This design was run with modified .lib files in place of the original ASAP7 PDK's. Gate delays, capacitances and power were changed (see the excerpt below), so these are not the results of the original ASAP7. The PDK's .lef, .gds and wire RC files are unchanged.

--- src/rtl/writeback_unit.sv ---
// Writeback stage: merges single-cycle ALU results and buffered long-latency
// (LSU / multicycle) results onto one registered register-file write port,
// and keeps a busy scoreboard of destinations owned by in-flight long ops.
//
// Handshake: an LSU result transfers on a rising edge where lsu_valid_i and
// lsu_ready_o are both 1. lsu_ready_o depends only on reset_i and the buffer
// fill level, never on lsu_valid_i. The ALU path has no handshake: a result
// is taken every cycle alu_valid_i is 1 and always wins the write port.
module writeback_unit #(
   parameter int LSU_FIFO_DEPTH = 2
) (
   input  logic        clk_i,
   input  logic        reset_i,
   input  logic        alu_valid_i,
   input  logic [4:0]  alu_rd_i,
   input  logic [31:0] alu_data_i,
   input  logic        lsu_valid_i,
   output logic        lsu_ready_o,
   input  logic [4:0]  lsu_rd_i,
   input  logic [31:0] lsu_data_i,
   input  logic        issue_valid_i,
   input  logic [4:0]  issue_rd_i,
   input  logic [4:0]  busy_query_1_i,
   input  logic [4:0]  busy_query_2_i,
   output logic        busy_1_o,
   output logic        busy_2_o,
   output logic [4:0]  write_register_o,
   output logic [31:0] write_back_data_o,
   output logic        ctrl_write_back_o,
   output logic        scoreboard_err_o
);

   localparam int PTR_W = $clog2(LSU_FIFO_DEPTH);
   localparam int CNT_W = PTR_W + 1;

   // Long-latency result buffer (circular, power-of-two depth so pointers wrap naturally)
   logic [4:0]       r_fifo_rd   [LSU_FIFO_DEPTH];
   logic [31:0]      r_fifo_data [LSU_FIFO_DEPTH];
   logic [PTR_W-1:0] r_wr_ptr;
   logic [PTR_W-1:0] r_rd_ptr;
   logic [CNT_W-1:0] r_count;

   logic [31:0]      r_busy;
   logic             r_err;
   logic             r_ctrl;
   logic [4:0]       r_wreg;
   logic [31:0]      r_wdata;

   logic             w_full;
   logic             w_push;
   logic             w_pop;
   logic [4:0]       w_head_rd;
   logic [31:0]      w_head_data;
   logic [31:0]      w_set_mask;
   logic [31:0]      w_clr_mask;
   logic [31:0]      w_busy_next;
   logic             w_issue_err;
   logic             w_pop_err;

   assign w_full      = (r_count == CNT_W'(LSU_FIFO_DEPTH));
   assign lsu_ready_o = !reset_i && !w_full;
   assign w_push      = lsu_valid_i && lsu_ready_o;
   // The head only drains in cycles the ALU leaves the write port free; no bypass
   assign w_pop       = (r_count != '0) && !alu_valid_i;
   assign w_head_rd   = r_fifo_rd[r_rd_ptr];
   assign w_head_data = r_fifo_data[r_rd_ptr];

   // Set wins over clear on the same bit; bit 0 is never busy
   assign w_set_mask  = (issue_valid_i && (issue_rd_i != 5'd0)) ? (32'd1 << issue_rd_i) : 32'd0;
   assign w_clr_mask  = (w_pop && (w_head_rd != 5'd0)) ? (32'd1 << w_head_rd) : 32'd0;
   assign w_busy_next = ((r_busy & ~w_clr_mask) | w_set_mask) & ~32'd1;

   // Errors are judged against the busy state before this edge's update
   assign w_issue_err = issue_valid_i && (issue_rd_i != 5'd0) && r_busy[issue_rd_i];
   assign w_pop_err   = w_pop && (w_head_rd != 5'd0) && !r_busy[w_head_rd];

   assign busy_1_o          = r_busy[busy_query_1_i];
   assign busy_2_o          = r_busy[busy_query_2_i];
   assign write_register_o  = r_wreg;
   assign write_back_data_o = r_wdata;
   assign ctrl_write_back_o = r_ctrl;
   assign scoreboard_err_o  = r_err;

   // Buffer storage: written on accepted LSU results, contents need no reset
   always_ff @(posedge clk_i) begin
      if (w_push) begin
         r_fifo_rd[r_wr_ptr]   <= lsu_rd_i;
         r_fifo_data[r_wr_ptr] <= lsu_data_i;
      end
   end

   // Buffer pointers and fill count
   always_ff @(posedge clk_i) begin
      if (reset_i) begin
         r_wr_ptr <= '0;
         r_rd_ptr <= '0;
         r_count  <= '0;
      end else begin
         if (w_push) r_wr_ptr <= r_wr_ptr + 1'b1;
         if (w_pop)  r_rd_ptr <= r_rd_ptr + 1'b1;
         case ({w_push, w_pop})
            2'b10:   r_count <= r_count + 1'b1;
            2'b01:   r_count <= r_count - 1'b1;
            default: r_count <= r_count;
         endcase
      end
   end

   // Scoreboard busy vector and sticky protocol-error flag
   always_ff @(posedge clk_i) begin
      if (reset_i) begin
         r_busy <= '0;
         r_err  <= 1'b0;
      end else begin
         r_busy <= w_busy_next;
         if (w_issue_err || w_pop_err) r_err <= 1'b1;
      end
   end

   // Registered write port: ALU first, then buffer head; rd 0 consumes without writing
   always_ff @(posedge clk_i) begin
      if (reset_i) begin
         r_ctrl  <= 1'b0;
         r_wreg  <= 5'd0;
         r_wdata <= 32'd0;
      end else if (alu_valid_i) begin
         r_ctrl <= (alu_rd_i != 5'd0);
         if (alu_rd_i != 5'd0) begin
            r_wreg  <= alu_rd_i;
            r_wdata <= alu_data_i;
         end
      end else if (w_pop) begin
         r_ctrl <= (w_head_rd != 5'd0);
         if (w_head_rd != 5'd0) begin
            r_wreg  <= w_head_rd;
            r_wdata <= w_head_data;
         end
      end else begin
         r_ctrl <= 1'b0;
      end
   end

endmodule

--- config.mk ---
export PLATFORM = asap7
export DESIGN_NAME = writeback_unit
export DESIGN_NICKNAME = d
export VERILOG_FILES = /design/src/rtl/writeback_unit.sv
export SDC_FILE = /design/constraint.sdc
export NUM_CORES = 1
export LEC_CHECK = 0
export BC_NLDM_LIB_FILES = /design/modified/asap7sc7p5t_AO_RVT_FF_nldm_211120.lib /design/modified/asap7sc7p5t_INVBUF_RVT_FF_nldm_220122.lib /design/modified/asap7sc7p5t_OA_RVT_FF_nldm_211120.lib /design/modified/asap7sc7p5t_SIMPLE_RVT_FF_nldm_211120.lib /design/modified/asap7sc7p5t_SEQ_RVT_FF_nldm_220123.lib
export BUFFER_PORTS_ARGS = -buffer_cell BUFx2_ASAP7_75t_R
export CAP_MARGIN = 40
export CORE_AREA = 3 3 24.2 22.3
export CORNER = BC
export CTS_BUF_LIST = BUFx4_ASAP7_75t_R
export CTS_CLUSTER_DIAMETER = 50
export DETAILED_ROUTE_END_ITERATION = 12
export DIE_AREA = 0 0 27.2 25.3
export PLACE_DENSITY_LB_ADDON = 0.2
export SLEW_MARGIN = 15
export SYNTH_ARGS = -nofsm -noshare
export SYNTH_HDL_FRONTEND = slang
export SYNTH_SLANG_ARGS = --single-unit
--- constraint.sdc ---
# times in ps, capacitances in fF
create_clock -name clk_i -period 295 [get_ports clk_i]
set_input_delay 14.75 -clock clk_i [delete_from_list [all_inputs] [get_ports clk_i]]
set_output_delay 14.75 -clock clk_i [all_outputs]
set_load 1 [all_outputs]
--- asap7_excerpts/config.mk ---
# Some lines of asap7/config.mk
# The design's config.mk overrides what is set with ?=.
export DONT_USE_CELLS          = *x1p*_ASAP7* *xp*_ASAP7*
export DONT_USE_CELLS          += SDF* ICG*
export IO_PLACER_H             ?= M4
export IO_PLACER_V             ?= M5
export MIN_ROUTING_LAYER       ?= M2
export MIN_CLK_ROUTING_LAYER   ?= M4
export MAX_ROUTING_LAYER       ?= M7
--- asap7_excerpts/tech.lef ---
# Some lines of asap7/lef/asap7_tech_1x_201209.lef
LAYER M2
  TYPE ROUTING ;
  DIRECTION HORIZONTAL ;
  WIDTH 0.018 ;
  PITCH 0.045 0.036 ;
END M2
LAYER M3
  TYPE ROUTING ;
  DIRECTION VERTICAL ;
  PITCH 0.036 ;
  WIDTH 0.018 ;
END M3
LAYER M4
  TYPE ROUTING ;
  DIRECTION HORIZONTAL ;
  PITCH 0.048 ;
  WIDTH 0.024 ;
END M4
LAYER M5
  TYPE ROUTING ;
  DIRECTION VERTICAL ;
  PITCH 0.048 ;
  WIDTH 0.024 ;
END M5
LAYER M6
  TYPE ROUTING ;
  DIRECTION HORIZONTAL ;
  PITCH 0.064 ;
  WIDTH 0.032 ;
END M6
LAYER M7
  TYPE ROUTING ;
  DIRECTION VERTICAL ;
  PITCH 0.064 ;
  WIDTH 0.032 ;
  TYPE ROUTING ;
  DIRECTION VERTICAL ;
END M7
# Some lines of asap7/lef/asap7sc7p5t_28_R_1x_220121a.lef
SITE asap7sc7p5t
  CLASS CORE ;
  SIZE 0.054 BY 0.270 ;
END asap7sc7p5t
--- asap7_excerpts/setRC.tcl ---
# Some lines of asap7/setRC.tcl
# kohm/um and fF/um, for estimates until the routed wires are extracted.
set_layer_rc -layer M2 -resistance 4.62311E-02 -capacitance 1.84542E-01
set_layer_rc -layer M3 -resistance 3.63251E-02 -capacitance 1.53955E-01
set_layer_rc -layer M4 -resistance 2.03083E-02 -capacitance 1.89434E-01
set_layer_rc -layer M5 -resistance 1.93005E-02 -capacitance 1.71593E-01
set_layer_rc -layer M6 -resistance 1.18619E-02 -capacitance 1.76146E-01
set_layer_rc -layer M7 -resistance 1.25311E-02 -capacitance 1.47030E-01
set_wire_rc -signal -resistance 3.23151E-02 -capacitance 1.73323E-01
set_wire_rc -clock -resistance 5.13971E-02 -capacitance 1.44549E-01
--- asap7_excerpts/modified/cells.lib ---
/* modified .lib (not the original values) */
/* An excerpt, not the whole library; the values are the modified ones that the flow read. Cells:
   for some kinds of gate, the type with the most total area after synthesis (run 1). It also covers
   part of the worst setup path after layout (run 1). Some of that path's arcs have their delay
   table, with only the index points near the path's slews and loads. Of an arc's conditions, only
   those that set its delay on the path are kept. Further tables are examples, with their first few
   index points only. All files have the units and conditions of the first. Other cells, attributes
   and tables are omitted. */
/* /design/modified/asap7sc7p5t_AO_RVT_FF_nldm_211120.lib (modified) */
library (asap7sc7p5t_AO_RVT_FF_nldm_211120) {
  delay_model : table_lookup;
  capacitive_load_unit (1,ff);
  leakage_power_unit : "1pW";
  time_unit : "1ps";
  voltage_unit : "1V";
  nom_voltage : 0.77;
  lu_table_template (delay_template_7x7_x1) {
    variable_1 : input_net_transition;
    variable_2 : total_output_net_capacitance;
  }
  power_lut_template (power_template_7x7_x1) {
    variable_1 : input_transition_time;
    variable_2 : total_output_net_capacitance;
  }
  cell (AO21x1_ASAP7_75t_R) {
    area : 0.08748;
    leakage_power () {
      value : 47.5688;
    }
    pin (Y) {
      direction : output;
      function : "(A1 * A2) + (B)";
      timing () {
        related_pin : "A1";
        timing_sense : positive_unate;
        timing_type : combinational;
        cell_rise (delay_template_7x7_x1) {
          index_1 ("5, 10, 20");
          index_2 ("0.72, 1.44");
          values ( \
            "15.751, 18.6568", \
            "16.8726, 19.783", \
            "18.7295, 21.6932" \
          );
        }
      }
      internal_power () {
        related_pin : "B";
        when : "(!A1 * !A2)";
        rise_power (power_template_7x7_x1) {
          index_1 ("5, 10, 20");
          index_2 ("0.72, 1.44, 2.88");
          values ( \
            "0.133282, 0.139553, 0.14499", \
            "0.126883, 0.132042, 0.13767", \
            "0.123136, 0.127813, 0.133756" \
          );
        }
      }
    }
    pin (A1) {
      direction : input;
      capacitance : 0.731609;
    }
    pin (A2) {
      direction : input;
      capacitance : 0.748324;
    }
    pin (B) {
      direction : input;
      capacitance : 0.748666;
    }
  }
}
/* /design/modified/asap7sc7p5t_INVBUF_RVT_FF_nldm_220122.lib (modified) */
library (asap7sc7p5t_INVBUF_RVT_FF_nldm_211120) {
  lu_table_template (delay_template_7x7_x1) {
    variable_1 : input_net_transition;
    variable_2 : total_output_net_capacitance;
  }
  cell (BUFx2_ASAP7_75t_R) {
    area : 0.0729;
    leakage_power () {
      value : 53.0569;
    }
    pin (Y) {
      direction : output;
      function : "A";
    }
    pin (A) {
      direction : input;
      capacitance : 0.669369;
    }
  }
  cell (BUFx3_ASAP7_75t_R) {
    area : 0.08748;
    pin (Y) {
      direction : output;
      function : "A";
      timing () {
        related_pin : "A";
        timing_sense : positive_unate;
        timing_type : combinational;
        cell_fall (delay_template_7x7_x1) {
          index_1 ("5, 10");
          index_2 ("1.44, 2.88");
          values ( \
            "18.263, 20.6786", \
            "20.6838, 23.1012" \
          );
        }
      }
    }
    pin (A) {
      direction : input;
      capacitance : 0.804475;
    }
  }
  cell (INVx1_ASAP7_75t_R) {
    area : 0.04374;
    leakage_power () {
      value : 17.6127;
    }
    pin (Y) {
      direction : output;
      function : "!A";
      timing () {
        related_pin : "A";
        timing_sense : negative_unate;
        timing_type : combinational;
        cell_rise (delay_template_7x7_x1) {
          index_1 ("5, 10");
          index_2 ("0.72, 1.44");
          values ( \
            "6.17767, 8.52665", \
            "7.93568, 10.5269" \
          );
        }
      }
    }
    pin (A) {
      direction : input;
      capacitance : 0.772599;
    }
  }
}
/* /design/modified/asap7sc7p5t_OA_RVT_FF_nldm_211120.lib (modified) */
library (asap7sc7p5t_OA_RVT_FF_nldm_211120) {
  lu_table_template (delay_template_7x7_x1) {
    variable_1 : input_net_transition;
    variable_2 : total_output_net_capacitance;
  }
  power_lut_template (power_template_7x7_x1) {
    variable_1 : input_transition_time;
    variable_2 : total_output_net_capacitance;
  }
  cell (OA211x2_ASAP7_75t_R) {
    area : 0.11664;
    leakage_power () {
      value : 60.4285;
    }
    pin (Y) {
      direction : output;
      function : "(A1 * B * C) + (A2 * B * C)";
      timing () {
        related_pin : "B";
        timing_sense : positive_unate;
        timing_type : combinational;
        when : "(A1 * A2 * C)";
        cell_fall (delay_template_7x7_x1) {
          index_1 ("10, 20, 40");
          index_2 ("1.44, 2.88");
          values ( \
            "27.1545, 30.0301", \
            "30.2822, 33.1619", \
            "37.2423, 40.0897" \
          );
        }
      }
      internal_power () {
        related_pin : "C";
        when : "(!A1 * A2 * B)";
        rise_power (power_template_7x7_x1) {
          index_1 ("5, 10, 20");
          index_2 ("1.44, 2.88, 5.76");
          values ( \
            "0.227359, 0.233302, 0.24245", \
            "0.22525, 0.230993, 0.24022", \
            "0.222633, 0.227485, 0.230314" \
          );
        }
      }
    }
    pin (A1) {
      direction : input;
      capacitance : 0.530343;
    }
    pin (A2) {
      direction : input;
      capacitance : 0.559011;
    }
    pin (B) {
      direction : input;
      capacitance : 0.428277;
    }
    pin (C) {
      direction : input;
      capacitance : 0.438316;
    }
  }
  cell (OA21x2_ASAP7_75t_R) {
    area : 0.10206;
    pin (Y) {
      direction : output;
      function : "(A1 * B) + (A2 * B)";
      timing () {
        related_pin : "B";
        timing_sense : positive_unate;
        timing_type : combinational;
        when : "(A1 * A2)";
        cell_fall (delay_template_7x7_x1) {
          index_1 ("10, 20");
          index_2 ("1.44, 2.88");
          values ( \
            "14.1352, 16.1933", \
            "17.1927, 19.2881" \
          );
        }
      }
    }
    pin (A1) {
      direction : input;
      capacitance : 0.60599;
    }
    pin (A2) {
      direction : input;
      capacitance : 0.63552;
    }
    pin (B) {
      direction : input;
      capacitance : 0.623595;
    }
  }
}
/* /design/modified/asap7sc7p5t_SIMPLE_RVT_FF_nldm_211120.lib (modified) */
library (asap7sc7p5t_SIMPLE_RVT_FF_nldm_250407) {
  lu_table_template (delay_template_7x7) {
    variable_1 : input_net_transition;
    variable_2 : total_output_net_capacitance;
  }
  cell (AND2x2_ASAP7_75t_R) {
    area : 0.08748;
    cell_leakage_power : 102.356;
    leakage_power () {
      value : 102.356;
    }
    pin (Y) {
      direction : output;
      function : "(A * B)";
      timing () {
        related_pin : "A";
        timing_sense : positive_unate;
        timing_type : combinational;
        cell_rise (delay_template_7x7) {
          index_1 ("5, 10");
          index_2 ("1.44, 2.88, 5.76");
          values ( \
            "13.487, 15.7964, 19.7801", \
            "14.3872, 16.6944, 20.6729" \
          );
        }
      }
    }
    pin (A) {
      direction : input;
      capacitance : 0.508974;
    }
    pin (B) {
      direction : input;
      capacitance : 0.51931;
    }
  }
  cell (NAND2x1_ASAP7_75t_R) {
    area : 0.08748;
    cell_leakage_power : 43.0835;
    leakage_power () {
      value : 43.0835;
    }
    pin (Y) {
      direction : output;
      function : "(!A) + (!B)";
      timing () {
        related_pin : "A";
        timing_sense : negative_unate;
        timing_type : combinational;
        cell_fall (delay_template_7x7) {
          index_1 ("10, 20, 40");
          index_2 ("0.72, 1.44");
          values ( \
            "7.17939, 9.01118", \
            "8.39447, 10.5075", \
            "9.83863, 12.5304" \
          );
        }
      }
    }
    pin (A) {
      direction : input;
      capacitance : 1.23004;
    }
    pin (B) {
      direction : input;
      capacitance : 1.23183;
    }
  }
  cell (NOR2x1_ASAP7_75t_R) {
    area : 0.08748;
    cell_leakage_power : 28.4412;
    leakage_power () {
      value : 28.4412;
    }
    pin (Y) {
      direction : output;
      function : "(!A * !B)";
      timing () {
        related_pin : "A";
        timing_sense : negative_unate;
        timing_type : combinational;
        cell_rise (delay_template_7x7) {
          index_1 ("5, 10, 20");
          index_2 ("0.72, 1.44, 2.88");
          values ( \
            "5.97205, 7.63477, 10.8868", \
            "7.04476, 8.76055, 12.0289", \
            "8.42676, 10.4725, 14.1041" \
          );
        }
      }
    }
    pin (A) {
      direction : input;
      capacitance : 1.12212;
    }
    pin (B) {
      direction : input;
      capacitance : 1.13732;
    }
  }
  cell (OR3x1_ASAP7_75t_R) {
    area : 0.08748;
    cell_leakage_power : 45.8682;
    leakage_power () {
      value : 45.8682;
    }
    pin (Y) {
      direction : output;
      function : "(A) + (B) + (C)";
      timing () {
        related_pin : "B";
        timing_sense : positive_unate;
        timing_type : combinational;
        cell_fall (delay_template_7x7) {
          index_1 ("5, 10");
          index_2 ("0.72, 1.44");
          values ( \
            "27.0958, 30.7118", \
            "28.5875, 32.194" \
          );
        }
      }
      timing () {
        related_pin : "C";
        timing_sense : positive_unate;
        timing_type : combinational;
        cell_fall (delay_template_7x7) {
          index_1 ("5, 10");
          index_2 ("0.72, 1.44");
          values ( \
            "27.8448, 31.4644", \
            "29.0918, 32.71" \
          );
        }
      }
    }
    pin (A) {
      direction : input;
      capacitance : 0.817119;
    }
    pin (B) {
      direction : input;
      capacitance : 0.766484;
    }
    pin (C) {
      direction : input;
      capacitance : 0.807835;
    }
  }
  cell (XNOR2x2_ASAP7_75t_R) {
    area : 0.16038;
    cell_leakage_power : 115.774;
    leakage_power () {
      value : 115.774;
    }
    pin (Y) {
      direction : output;
      function : "(A * B) + (!A * !B)";
      timing () {
        related_pin : "A";
        timing_sense : non_unate;
        timing_type : combinational;
        cell_rise (delay_template_7x7) {
          index_1 ("5, 10, 20");
          index_2 ("1.44, 2.88");
          values ( \
            "18.0397, 20.0123", \
            "19.0449, 21.0222", \
            "20.8042, 22.779" \
          );
        }
      }
    }
    pin (A) {
      direction : input;
      capacitance : 1.3528;
    }
    pin (B) {
      direction : input;
      capacitance : 1.26792;
    }
  }
}
/* /design/modified/asap7sc7p5t_SEQ_RVT_FF_nldm_220123.lib (modified) */
library (asap7sc7p5t_SEQ_RVT_FF_nldm_220123) {
  lu_table_template (delay_template_7x7) {
    variable_1 : input_net_transition;
    variable_2 : total_output_net_capacitance;
  }
  power_lut_template (passive_power_template_7x1) {
    variable_1 : input_transition_time;
  }
  cell (DFFHQNx1_ASAP7_75t_R) {
    area : 0.2916;
    leakage_power () {
      value : 93.4328;
    }
    pin (QN) {
      direction : output;
      function : "IQN";
    }
    pin (CLK) {
      direction : input;
      capacitance : 0.626412;
      internal_power () {
        when : "(!D * !QN)";
        fall_power (passive_power_template_7x1) {
          index_1 ("5, 10, 20");
          values ( \
            "0.656944, 0.651641, 0.646922" \
          );
        }
      }
    }
    pin (D) {
      direction : input;
      capacitance : 0.74562;
    }
    ff (IQN,IQNN) {
      clocked_on : "CLK";
      next_state : "!D";
    }
  }
  cell (DFFHQNx2_ASAP7_75t_R) {
    area : 0.30618;
    pin (QN) {
      direction : output;
      function : "IQN";
      timing () {
        related_pin : "CLK";
        timing_sense : non_unate;
        timing_type : rising_edge;
        cell_rise (delay_template_7x7) {
          index_1 ("20, 40, 80");
          index_2 ("2.88, 5.76");
          values ( \
            "42.6407, 48.1665", \
            "46.0271, 51.5522", \
            "50.3792, 55.9076" \
          );
        }
      }
    }
    pin (CLK) {
      direction : input;
      capacitance : 0.626351;
    }
    pin (D) {
      direction : input;
      capacitance : 0.745864;
    }
    ff (IQN,IQNN) {
      clocked_on : "CLK";
      next_state : "!D";
    }
  }
}
(results with the modified .lib)
### Word level (Yosys, flattened, before mapping)

Memories as Yosys holds them, arrays and structs flattened. A register that Yosys moved wholly into a read port is not among the register bits.
Index checks and enable logic that the tools add are counted.

| word-level totals | value |
|---|---|
| register bits | 75 |
| RAM bits | 74 |
| input port bits | 94 |
| output and inout port bits | 42 |
| word-level logic and storage cells | 75 |
| memories | 2 |

| cells by class | value |
|---|---|
| $add $sub $neg | 4 |
| $lt $le $gt $ge | 4 |
| eq/ne operators | 4 |
| shifts and indexed selects | 2 |
| muxes and demuxes | 27 |
| bitwise gates (word level) | 3 |
| reductions and logical operators | 20 |

Memory list:

| name | words | bits a word | read ports | clocked after memory_dff | write ports | line | source |
|---|---|---|---|---|---|---|---|
| r_fifo_data | 2 | 32 | 1 | 1 | 1 | 38 | `logic [31:0] r_fifo_data [LSU_FIFO_DEPTH];` |
| r_fifo_rd | 2 | 5 | 1 | 1 | 1 | 37 | `logic [4:0] r_fifo_rd [LSU_FIFO_DEPTH];` |

Operator list:

| kind | number |
|---|---|
| two-way mux 32 bit | 6 |
| << shifter 1 x 5 -> 32 bit (first input constant) | 2 |
| AND 32 bit | 1 |
| inverter 32 bit | 1 |
| OR 32 bit | 1 |
| less-than comparator 5 x 6 -> 1 bit (second input constant) | 4 |
| binary-select mux 1 bit (select 5 bit) | 4 |
| two-way mux 5 bit | 4 |
| nonzero test 5 bit | 3 |
| two-way mux 1 bit | 12 |
| nonzero test 2 bit | 4 |
| logical AND 1 bit | 7 |
| == test 2 bit (second input constant) | 2 |
| logical NOT 1 bit | 4 |
| one-hot mux 2 bit (2 select lines) | 1 |
| AND reduction 3 bit | 1 |
| adder 1 bit (second input constant) | 2 |
| adder 2 x 1 -> 2 bit (second input constant) | 1 |
| == test 2 x 1 -> 1 bit (second input constant) | 1 |
| != test 2 x 1 -> 1 bit (second input constant) | 1 |
| subtractor 2 x 1 -> 2 bit (second input constant) | 1 |
| logical OR 1 bit | 1 |

### Depth between registers and ports, before layout

Gate-level depths: netlist (run 1).

| logic depth | value |
|---|---|
| depth after elaboration | 7 |
| depth in mapped cells | 10 |
| depth with buffers taken out | 7 |

### Worst setup path before layout (run 1)

OpenSTA, ideal clock, no wires.

| timing path | value |
|---|---|
| path kind | register -> register |
| from | register with a tool-made name |
| to | register r_wdata[10] (netlist: write_back_data_o[10]) |
| setup time | 9.7 ps |
| data arrival time | 263.8 ps |
| data required time | 285.3 ps |
| slack | 21.5 ps |
| cell stages (with the launch flop) | 11 |
| path buffers | 3 |
| period minus slack after synthesis | 273.5 ps |
| path through | DFFHQNx1 -> BUFx6f -> AND2x4 -> AO32x2 -> AND4x1 -> NOR2x1 -> AO21x2 -> BUFx6f -> BUFx6f -> OA211x2 -> AOI211x1 |

RTL lines:

| item | line | source |
|---|---|---|
| to (signal assigned) | 130 | `r_wdata <= alu_data_i;` |
| to (signal assigned) | 136 | `r_wdata <= w_head_data;` |
| to (decl) | 47 | `logic [31:0] r_wdata;` |

### Worst setup path in the final report (run 1)

| timing path | value |
|---|---|
| from | register r_busy[6] |
| to | output busy_1_o |

| on the way | value |
|---|---|
| cells in the longest elaborated chain, start to end | 2 |

RTL lines:

| item | line | source |
|---|---|---|
| from (decl) | 43 | `logic [31:0] r_busy;` |
| from (signal assigned) | 115 | `r_busy <= w_busy_next;` |
| binary-select mux 1 bit (select 5 bit) | 77 | `assign busy_1_o = r_busy[busy_query_1_i];` |
| two-way mux 1 bit (not written as such) | 77 |  |
| to (decl) | 25 | `output logic busy_1_o,` |

No other way between the ends. The select of a mux whose other input is x is not followed.

### Cells and area after synthesis (run 1), for the excerpt's cell types

Cells by type:

| cell type | number | area of all instances (um^2) |
|---|---|---|
| DFFHQNx1 | 149 | 43.448 |
| AO21x1 | 158 | 13.822 |
| OA211x2 | 80 | 9.331 |
| NOR2x1 | 105 | 9.185 |
| NAND2x1 | 82 | 7.173 |
| AND2x2 | 56 | 4.899 |
| BUFx2 | 59 | 4.301 |
| INVx1 | 76 | 3.324 |
| OA21x2 | 30 | 3.062 |
| OR3x1 | 23 | 2.012 |
| XNOR2x2 | 2 | 0.321 |
| BUFx3 | 2 | 0.175 |
| other types (24) | 141 | 18.517 |
| total | 963 | 119.571 |

### Worst setup path after layout (run 1), arc by arc

Loads are pin plus wire capacitance. Wire resistance can move a delay away from a plain table lookup.

| launch | value |
|---|---|
| path kind | register -> output |
| clock arrival at the launching flip-flop | 94.5 ps |

Arcs:

| cell type | pins | edge in and out | input wire delay (ps) | slew at the input (ps) | fanout | output load (fF) | arc delay (ps) |
|---|---|---|---|---|---|---|---|
| DFFHQNx2 | CLK -> QN | rise -> rise | 0.0 | 33.7 | 4 | 5.24 | 49.0 |
| NAND2x1 | A -> Y | rise -> fall | 1.2 | 26.1 | 1 | 0.54 | 8.2 |
| OA211x2 | B -> Y | fall -> fall | 0.1 | 14.1 | 1 | 0.85 | 27.2 |
| OR3x1 | B -> Y | fall -> fall | 0.1 | 9.9 | 1 | 0.61 | 28.0 |
| OA211x2 | B -> Y | fall -> fall | 0.0 | 11.2 | 1 | 0.95 | 26.5 |
| OR3x1 | C -> Y | fall -> fall | 0.1 | 9.8 | 1 | 0.66 | 28.7 |
| OA21x2 | B -> Y | fall -> fall | 0.0 | 11.4 | 1 | 0.89 | 13.8 |
| BUFx3 | A -> Y | fall -> fall | 0.1 | 6.6 | 1 | 1.35 | 18.8 |

| at the end point | value |
|---|---|
| data arrival time | 296.7 ps |
| data required time | 280.2 ps |
| slack | -16.4 ps |

(results with the modified .lib)
==> flow_metrics.env, run 1 <==
export IMPL_cts_tree="built"
export IMPL_powerDensity_nw_per_um2=16200
export IMPL_clock_sinks=149
export IMPL_clock_power_share_pct=22.2
export IMPL_crit_chain="NAND2x1 > OA211x2 > OR3x1 > OA211x2 > OR3x1 > OA21x2 > BUFx3"
export IMPL_hold_class="in2reg"
export IMPL_cp_slowest_stage_delay_ps=49
export IMPL_start_util_pct=29.9
export IMPL_utilization_pct=40.3
export IMPL_critical_path_class="reg2out"
export IMPL_clkSlewWorstSetupHoldPaths_ps=34
export IMPL_die_area_sq_um=688
export IMPL_required_ps=280
export IMPL_netlist_area_sq_um=120
export IMPL_ctsRootBufferMaster="BUFx4"
export IMPL_cp_top_family="compound AO/OA/AOI/OAI gates"
export IMPL_die_w_um=27.2
export IMPL_seq_area_frac_synth_pct=36.3
export IMPL_gp_congestion=0.571
export IMPL_synthesis_nets=1057
export IMPL_routed_wl_um=3620
export IMPL_n_fill_cell=2039
export IMPL_vdd_drop_max_mv=4.77
export IMPL_post_drt_via_cell_ratio=6.74
export IMPL_min_from="issue_rd_i[4]"
export IMPL_relSlewSlack_pct=52.1
export IMPL_antenna_cells=0
export IMPL_cts_buffers=17
export IMPL_drv_cap=0
export IMPL_p_int_mw=1.66
export IMPL_dr_pass1_iters=4
export IMPL_fin_ws_ps=-16.4
export IMPL_syn2layout_area_growth_pct=34.8
export IMPL_synth_cells=963
export IMPL_worst_slew_pin_slew_ps=153
export IMPL_rows=70
export IMPL_clock_skew_final_ps=7.52
export IMPL_ys_warn_count=1
export IMPL_fmax_mhz=3210
export IMPL_crit_buf_inv=1
export IMPL_regToRegEndpoint="scoreboard_err_o"
export IMPL_crit_path_max_fanout=4
export IMPL_layoutNonFillerInstCount=1566
export IMPL_syn_area_per_cell_sq_um=0.124
export IMPL_ios=136
export IMPL_globalRouteTotalUtil_pct=6.13
export IMPL_cts_buffer_depth=2
export IMPL_io_buffers=135
export IMPL_crit_cells=7
export IMPL_slew_violations=0
export IMPL_ys_types=36
export IMPL_violations="negative setup slack"
export IMPL_crit_arrival_ps=297
export IMPL_switching_share_pct=36.4
export IMPL_grt_first_pass_wirelength_um=5340
export IMPL_rsz0062_at_grt="yes"
export IMPL_period_share_pct=106
export IMPL_power_leakage_nw=62.5
export IMPL_setup_tns_ps=-31.1
export IMPL_reg2regPathDepth=8
export IMPL_worst_path_max_delay_cell="DFFHQNx2"
export IMPL_p_sw_mw=0.951
export IMPL_drive_gt1_share_pct=51.2
export IMPL_whs_ps=5.26
export IMPL_dp_hpwl_um=2580
export IMPL_start_kind="flip-flop"
export IMPL_setup_viol=2
export IMPL_grt_pass1_vias=9735
export IMPL_grt_max_degree=41
export IMPL_drt_iter0_drc=172
export IMPL_combPwrFrac_pct=39.5
export IMPL_r2r_slack_ps=7
export IMPL_ys_ff_latch=149
export IMPL_htree_num_levels=4
export IMPL_clock_latency_ps=97
export IMPL_power_frac_seq_pct=38.4
export IMPL_hold_viol=0
export IMPL_fp_dieH_um=25.3
export IMPL_power_mw=2.61
export IMPL_num_vias=10548
export IMPL_drc=0
export IMPL_wl_per_cell_um=2.31
export IMPL_holdPathEnd="r_busy[12]"
export IMPL_fin_crit_ps=311
export IMPL_gr_total_overflow=0
export IMPL_worstHoldPathCells=5
export IMPL_dpl_cell_count=1217
export IMPL_nets=1507
export IMPL_cp_end_kind="primary output"
export IMPL_coreArea_sq_um=400
export IMPL_outcome="finished, violations left"
export IMPL_ant_nets=0
routing by layer:
metal / part of all wire, % / global-route usage [%] / vias up / wire [um]
M4: 9.1 / 2.58 / 130 / 331
M6: 0 / 0 / 0 / 0
M7: 0 / 0 / - / 0
M2: 38 / 12.6 / 5689 / 1370
M5: 5.9 / 2.71 / 2 / 213
M3: 47 / 12.0 / 479 / 1710
M1: - / - / 4248 / -
Yosys cell counts (all sizes together):
master	number	share of area, %
OA211	80	7.8
OA33	1	0.12
OAI21	2	0.20
OA21	30	2.6
OA22	2	0.24
AND4	4	0.34
OAI22	6	0.73
OA31	1	0.18
OR5	1	0.098
AOI211	38	5.6
OA222	3	0.44
AO32	4	0.40
XOR2	1	0.13
OR3	23	1.7
AOI21	17	1.7
AOI221	1	0.17
AO221	1	0.12
AO21	160	12
OR4	18	1.5
OR2	7	0.51
NAND2	82	6.0
OA221	1	0.20
BUF	69	4.6
XNOR2	2	0.27
DFFHQN	149	36
INV	76	2.8
AND3	21	1.5
AO22	1	0.11
AND2	57	4.2
NOR2	105	7.7
final cells by class:
class	count	area (sq um)	share of cell area, %
well taps	140	4.08	2.53
multi-input cells	669	67.3	41.7
flip-flops and latches	149	43.6	27.0
inverters	76	3.34	2.07
clock inverters	15	2.74	1.70
clock buffers	17	1.74	1.08
repair buffers	500	38.4	23.8
power groups by stage:
stage          registers [mW]  logic (mW)  clock network (mW)
2_1_floorplan            1.01       0.721                   0
3_3_place_gp             1.03       0.886                   0
6_report                 1.00        1.03               0.578
3_5_place_dp             1.03       0.885                   0
5_1_grt                  1.01        1.08               0.610
4_1_cts                  1.00        1.01               0.586
through the flow:
| step | cell area, sq um | setup slack [ps] |
|---|---|---|
| after global routing | 161 | -28.9 |
| after detailed placement | 133 | 3.02 |
| after floorplan | 120 | 21.5 |
| after CTS | 157 | -19.7 |
| after global placement | 133 | 6.43 |
| final | 161 | -16.4 |
layout by cell type (no fill, tap or decap), types with 3 or more instances in the layout:
master and n:
INVx5 3, BUFx2 438, AND3x1 19, OR3x1 23, NAND2x1 82, OAI22x1 6
DFFHQNx2 7, NOR2x1 105, OR4x1 18, OA21x2 30, BUFx4 17, BUFx3 46
BUFx6f 14, AOI211x1 38, AO21x1 158, OR2x2 7, INVx2 3, CKINVDCx5p33 5
DFFHQNx1 142, INVx1 75, OA222x2 3, AND2x2 56, OA211x2 80, AOI21x1 17
AO32x1 3, AND4x1 4
worst min-delay path: cells and delay by family:
| family | cells | cell delay (ps) |
|---|---|---|
| buffers and inverters | 2 | 44 |
| AOI/OAI and AO/OA | 1 | 8 |
| and+or+nand+nor | 2 | 44 |
cells by family after synthesis:
| group | synth area share (%) |
|---|---|
| compound gates | 32.2 |
| simple gates | 23.6 |
| flops | 36.3 |
| buf+inv | 7.43 |
| xor+xnor | 0.402 |
flip-flops by register name, summed over array words and instances, names as in the netlist, named ones only:
register / cells
ctrl_write_back_o: 1
r_busy: 31
r_count: 2
r_fifo_data: 64
r_fifo_rd: 10
r_rd_ptr: 1
r_wr_ptr: 1
scoreboard_err_o: 1
write_back_data_o: 32
write_register_o: 5
timing repair:
action,in CTS,in global routing
endpoints found under the hold margin,141,44
gates cloned,0,0
setup endpoints to repair,9,7
resized for setup,10,2
setup buffers,9,0
hold buffers,254,53
pin swaps,1,0
worst max-delay path by stage:
| stage | start | endpoint | slack, ps |
|---|---|---|---|
| global placement | flip-flop | scoreboard_err_o | 6 |
| detailed placement | flip-flop | r_busy[22] | 3 |
| finish | r_busy[6] | busy_1_o | -16 |
| CTS | r_busy[6] | busy_1_o | -20 |
| global route | r_busy[6] | busy_1_o | -29 |
| floorplan | flip-flop | write_back_data_o[10] | 21 |
(Power assumes the default switching activity.)
==> inputs of run 2 (changes only) <==
--- a/config.mk
+++ b/config.mk
@@ -8,13 +8,13 @@
 export BC_NLDM_LIB_FILES = /design/modified/asap7sc7p5t_AO_RVT_FF_nldm_211120.lib /design/modified/asap7sc7p5t_INVBUF_RVT_FF_nldm_220122.lib /design/modified/asap7sc7p5t_OA_RVT_FF_nldm_211120.lib /design/modified/asap7sc7p5t_SIMPLE_RVT_FF_nldm_211120.lib /design/modified/asap7sc7p5t_SEQ_RVT_FF_nldm_220123.lib
 export BUFFER_PORTS_ARGS = -buffer_cell BUFx2_ASAP7_75t_R
 export CAP_MARGIN = 40
-export CORE_AREA = 3 3 24.2 22.3
+export CORE_AREA = 3 3 18 16.7
 export CORNER = BC
 export CTS_BUF_LIST = BUFx4_ASAP7_75t_R
 export CTS_CLUSTER_DIAMETER = 50
 export DETAILED_ROUTE_END_ITERATION = 12
-export DIE_AREA = 0 0 27.2 25.3
-export PLACE_DENSITY_LB_ADDON = 0.2
+export DIE_AREA = 0 0 21 19.7
+export PLACE_DENSITY = 0.84
 export SLEW_MARGIN = 15
 export SYNTH_ARGS = -nofsm -noshare
 export SYNTH_HDL_FRONTEND = slang
(results with the modified .lib)
==> flow_metrics.env, run 2 (same netlist as run 1, synthesis figures left out) <==
export IMPL_cts_buffer_depth=2
export IMPL_period_share_pct=107
export IMPL_clock_skew_final_ps=11.0
export IMPL_die_area_sq_um=414
export IMPL_drt_iter0_drc=351
export IMPL_required_ps=280
export IMPL_coreArea_sq_um=198
export IMPL_start_util_pct=60.4
export IMPL_routed_wl_um=3960
export IMPL_rsz0062_at_grt="yes"
export IMPL_clkSlewWorstSetupHoldPaths_ps=36
export IMPL_syn2layout_area_growth_pct=32.9
export IMPL_hold_class="in2reg"
export IMPL_nets=1487
export IMPL_die_w_um=21
export IMPL_cts_tree="built"
export IMPL_r2r_slack_ps=0.5
export IMPL_clock_latency_ps=100
export IMPL_largest_reg_flops=64
export IMPL_gr_total_overflow=0
export IMPL_dp_hpwl_um=2230
export IMPL_ant_nets=0
export IMPL_drive_gt1_share_pct=50.7
export IMPL_globalRouteTotalUtil_pct=10.6
export IMPL_fin_ws_ps=-21.0
export IMPL_grt_pass1_vias=10247
export IMPL_utilization_pct=80.3
export IMPL_drv_cap=0
export IMPL_slew_violations=0
export IMPL_outcome="finished, violations left"
export IMPL_critical_path_class="reg2out"
export IMPL_io_buffers=135
export IMPL_fmax_mhz=3160
export IMPL_dr_pass1_iters=5
export IMPL_fp_dieH_um=19.7
export IMPL_post_drt_via_cell_ratio=7.60
export IMPL_start_kind="flip-flop"
export IMPL_gp_congestion=0.574
export IMPL_power_leakage_nw=62.3
export IMPL_drc=0
export IMPL_ctsRootBufferMaster="BUFx4"
export IMPL_cts_buffers=17
export IMPL_powerDensity_nw_per_um2=17000
export IMPL_final_common_cell="BUFx2"
export IMPL_violations="negative setup slack"
export IMPL_clock_sinks=149
export IMPL_vdd_drop_max_mv=6.75
export IMPL_final_cell_mix="BUFx2 (420), AO21x1 (158), DFFHQNx1 (140)"
export IMPL_cp_end_kind="primary output"
export IMPL_setup_viol=2
export IMPL_hold_viol=0
export IMPL_relSlewSlack_pct=46.2
export IMPL_fin_crit_ps=316
export IMPL_crit_arrival_ps=301
export IMPL_num_vias=11429
export IMPL_largest_register="r_fifo_data"
export IMPL_ios=136
export IMPL_htree_num_levels=4
export IMPL_grt_first_pass_wirelength_um=5600
export IMPL_rows=49
export IMPL_n_fill_cell=746
export IMPL_grt_max_degree=65
export IMPL_worst_slew_pin_slew_ps=172
export IMPL_antenna_cells=0
export IMPL_crit_path_max_fanout=3
export IMPL_wl_per_cell_um=2.63
export IMPL_power_mw=2.70
[run 2: critical path, cell delays in order, from the launching register on]
cell and delay, ps:
DFFHQNx1 46, INVx1 19, OA211x2 25, OR3x1 29
OA211x2 27, AO21x1 20, OA21x2 17, BUFx3 19
[run 2: report_power, final]
group	internal, mW	switching [mW]
Sequential	0.886	0.132
Clock	0.207	0.416
Combinational	0.578	0.485
[run 2: routing by layer]
layer  wire length [um]  part of all wire, %  GRT usage (%)  vias up
M7                    0                    0              0        -
M6                    0                    0              0        0
M5                  250                  6.3           3.72        0
M4                  637                   16           4.53      203
M3                 1920                   49           22.2     1122
M2                 1150                   29           21.1     5894
M1                    -                    -              -     4210
[run 2: what timing repair did]
action                                  4_1_cts  5_1_grt
gates resized for setup                       9        7
hold buffers                                243       45
cloned                                        1        3
setup buffers                                 6        3
endpoints found under the setup margin       39       42
endpoints found under the hold margin       147       55
pin swaps                                     4        8
[run 2: stage by stage]
stage | hold WS [ps] | worst slack, ps | instances | area, sq um | setup TNS, ps
5_1_grt | -0.296 | -30.4 | 1504 | 159 | -59.9
6_report | 1.03 | -21.0 | 1504 | 159 | -38.3
3_3_place_gp | 42.5 | 5.34 | 1171 | 131 | 0
4_1_cts | -42.1 | -19.8 | 1454 | 155 | -35.6
3_5_place_dp | 42.4 | 3.05 | 1172 | 132 | 0
2_1_floorplan | 23.2 | 21.5 | 963 | 120 | 0
[run 2: worst paths after layout]
kind,to,cells after the start,start
setup / recovery,busy_2_o,7,r_busy[24]
hold / removal,write_back_data_o[31],6,alu_data_i[31]
setup reg to reg,write_back_data_o[14],9,flip-flop
hold reg to reg,write_back_data_o[7],1,write_back_data_o[7]
[run 2: cell type report]
type	count	area, sq um	share of cell area [%]
clock buffers	17	1.74	1.09
multi-input cells	670	67.4	42.4
flip-flops and latches	149	43.6	27.4
well taps	98	2.86	1.80
repair buffers	479	36.8	23.2
inverters	76	3.34	2.10
clock inverters	15	3.12	1.96
==> inputs of run 3 (changes only) <==
--- a/config.mk
+++ b/config.mk
@@ -12,6 +12,7 @@
 export CORNER = BC
 export CTS_BUF_LIST = BUFx4_ASAP7_75t_R
 export CTS_CLUSTER_DIAMETER = 50
+export CTS_CLUSTER_SIZE = 12
 export DETAILED_ROUTE_END_ITERATION = 12
 export DIE_AREA = 0 0 21 19.7
 export PLACE_DENSITY = 0.84
==> constraint.sdc (replaced) <==
# times in ps, capacitances in fF
create_clock -name clk_i -period 295 [get_ports clk_i]
set_input_delay 29.5 -clock clk_i [delete_from_list [all_inputs] [get_ports clk_i]]
set_output_delay 29.5 -clock clk_i [all_outputs]
set_load 1 [all_outputs]
(results with the modified .lib)
==> flow_metrics.env, run 3 (same netlist as run 1, synthesis figures left out) <==
export IMPL_cp_end_kind="primary output"
export IMPL_start_util_pct=60.4
export IMPL_power_leakage_nw=60.5
export IMPL_globalRouteTotalUtil_pct=10.3
export IMPL_clock_skew_final_ps=8.43
export IMPL_clock_latency_ps=97
export IMPL_final_common_cell="BUFx2"
export IMPL_relSlewSlack_pct=55.3
export IMPL_powerDensity_nw_per_um2=17100
export IMPL_start_kind="flip-flop"
export IMPL_rsz0062_at_grt="yes"
export IMPL_drt_iter0_drc=366
export IMPL_grt_max_degree=34
export IMPL_wl_per_cell_um=2.54
export IMPL_r2r_slack_ps=-1
export IMPL_power_mw=2.66
export IMPL_routed_wl_um=3660
export IMPL_ant_nets=0
export IMPL_die_area_sq_um=414
export IMPL_coreArea_sq_um=198
export IMPL_period_share_pct=111
export IMPL_required_ps=266
export IMPL_ios=136
export IMPL_rows=49
export IMPL_cts_tree="built"
export IMPL_final_area_sq_um=155
export IMPL_crit_arrival_ps=299
export IMPL_syn2layout_area_growth_pct=29.6
export IMPL_final_cell_mix="BUFx2 (357), AO21x1 (158), DFFHQNx1 (140)"
export IMPL_dr_pass1_iters=4
export IMPL_antenna_cells=0
export IMPL_placedInstanceArea_sq_um=132
export IMPL_num_vias=10859
export IMPL_grt_pass1_vias=10088
export IMPL_setup_tns_ps=-65.9
export IMPL_fin_crit_ps=328
export IMPL_crit_end="busy_2_o"
export IMPL_dp_hpwl_um=2240
export IMPL_slew_violations=0
export IMPL_regToRegEndpoint="write_back_data_o[29]"
export IMPL_gp_congestion=0.579
export IMPL_die_w_um=21
export IMPL_gr_total_overflow=0
export IMPL_violations="negative setup slack"
export IMPL_drc=0
export IMPL_fmax_mhz=3050
export IMPL_grt_first_pass_wirelength_um=5410
export IMPL_outcome="finished, violations left"
export IMPL_reg2regPathDepth=10
export IMPL_drive_gt1_share_pct=48.4
export IMPL_vdd_drop_max_mv=6.52
export IMPL_setup_viol=5
export IMPL_fp_dieH_um=19.7
export IMPL_hold_class="in2reg"
export IMPL_dr_wl_m3_um=1740
export IMPL_critical_path_class="reg2out"
export IMPL_cp_startpoint="r_busy[25]"
export IMPL_fin_ws_ps=-33.3
export IMPL_nets=1423
export IMPL_clock_sinks=149
export IMPL_largest_reg_flops=64
export IMPL_clkSlewWorstSetupHoldPaths_ps=37
export IMPL_wl_m4_um=614
export IMPL_worst_slew_pin_slew_ps=143
export IMPL_hold_viol=0
export IMPL_m2Wirelength_um=1090
export IMPL_ctsRootBufferMaster="BUFx4"
export IMPL_crit_path_max_fanout=4
export IMPL_post_drt_via_cell_ratio=7.54
export IMPL_largest_register="r_fifo_data"
export IMPL_drv_cap=0
export IMPL_cts_buffer_depth=2
export IMPL_io_buffers=135
export IMPL_cts_buffers=17
export IMPL_htree_num_levels=4
==> run 3: changes by cell type in the layout (fill, tap and decap cells not counted), moves of 2 or more <==
cell       delta
BUFx3        -10
CKINVDCx8     +3
BUFx6f        +7
BUFx2        -63
BUFx12f       +2
==> run 3: power breakdown <==
part / switching (mW) / internal, mW / total [mW]
logic: 0.462 / 0.562 / 1.02
clock network: 0.409 / 0.212 / 0.621
registers: 0.126 / 0.886 / 1.01
total: 0.997 / 1.66 / 2.66
==> run 3: worst max-delay path, stage by stage (launching register included) <==
cell      delay [ps]
DFFHQNx1          50
INVx1             14
OA211x2           24
OR3x1             29
OA211x2           27
AO21x1            21
OA21x2            19
BUFx6f            18
==> run 3: worst min path at each step <==
stage | startpoint | end | cells after the start
4_1_cts | lsu_data_i[3] | r_fifo_data[1][3] | 4
2_1_floorplan | lsu_data_i[0] | r_fifo_data[0][0] | 1
5_1_grt | lsu_data_i[3] | r_fifo_data[1][3] | 4
3_5_place_dp | write_back_data_o[13] | write_back_data_o[13] | 1
3_3_place_gp | write_back_data_o[2] | write_back_data_o[2] | 1
6_report | lsu_data_i[3] | r_fifo_data[1][3] | 4
==> run 3: what timing repair did <==
item	in CTS	in global routing
pin swaps	1	12
hold buffers	222	4
gates resized for setup	13	16
setup endpoints to repair	11	23
endpoints found under the hold margin	137	4
gates cloned	0	3
setup buffers	5	2
==> run 3: routing by layer <==
| layer | global-route usage (%) | up-vias | share of wire (%) |
|---|---|---|---|
| M1 | - | 4080 | - |
| M6 | 0 | 2 | 0.027 |
| M4 | 4.93 | 148 | 17 |
| M5 | 3.95 | 2 | 5.5 |
| M3 | 20.8 | 1022 | 48 |
| M2 | 20.3 | 5605 | 30 |
| M7 | 0 | - | 0.11 |
==> run 3: area by class of cell <==
cell class                      count  area (sq um)
Clock buffer                       18          1.84
Clock inverter                     14          2.97
Fill cell                         797          42.9
Inverter                           76          3.35
Multi-Input combinational cell    669          67.3
Sequential cell                   149          43.6
Tap cell                           98          2.86
Timing Repair Buffer              416          33.1
==> run 3: stage by stage <==
step / instances / util, % / worst slack (ps) / hold WS [ps]
after floorplan: 963 / - / 21.5 / 38.0
after global placement: 1171 / 66.5 / -9.83 / 42.5
after detailed placement: 1172 / 66.7 / -15.4 / 42.4
after CTS: 1431 / 77.6 / -32.4 / 0.00689
after global routing: 1440 / 78.3 / -41.2 / 0.585
final: 1440 / 78.3 / -33.3 / 3.87
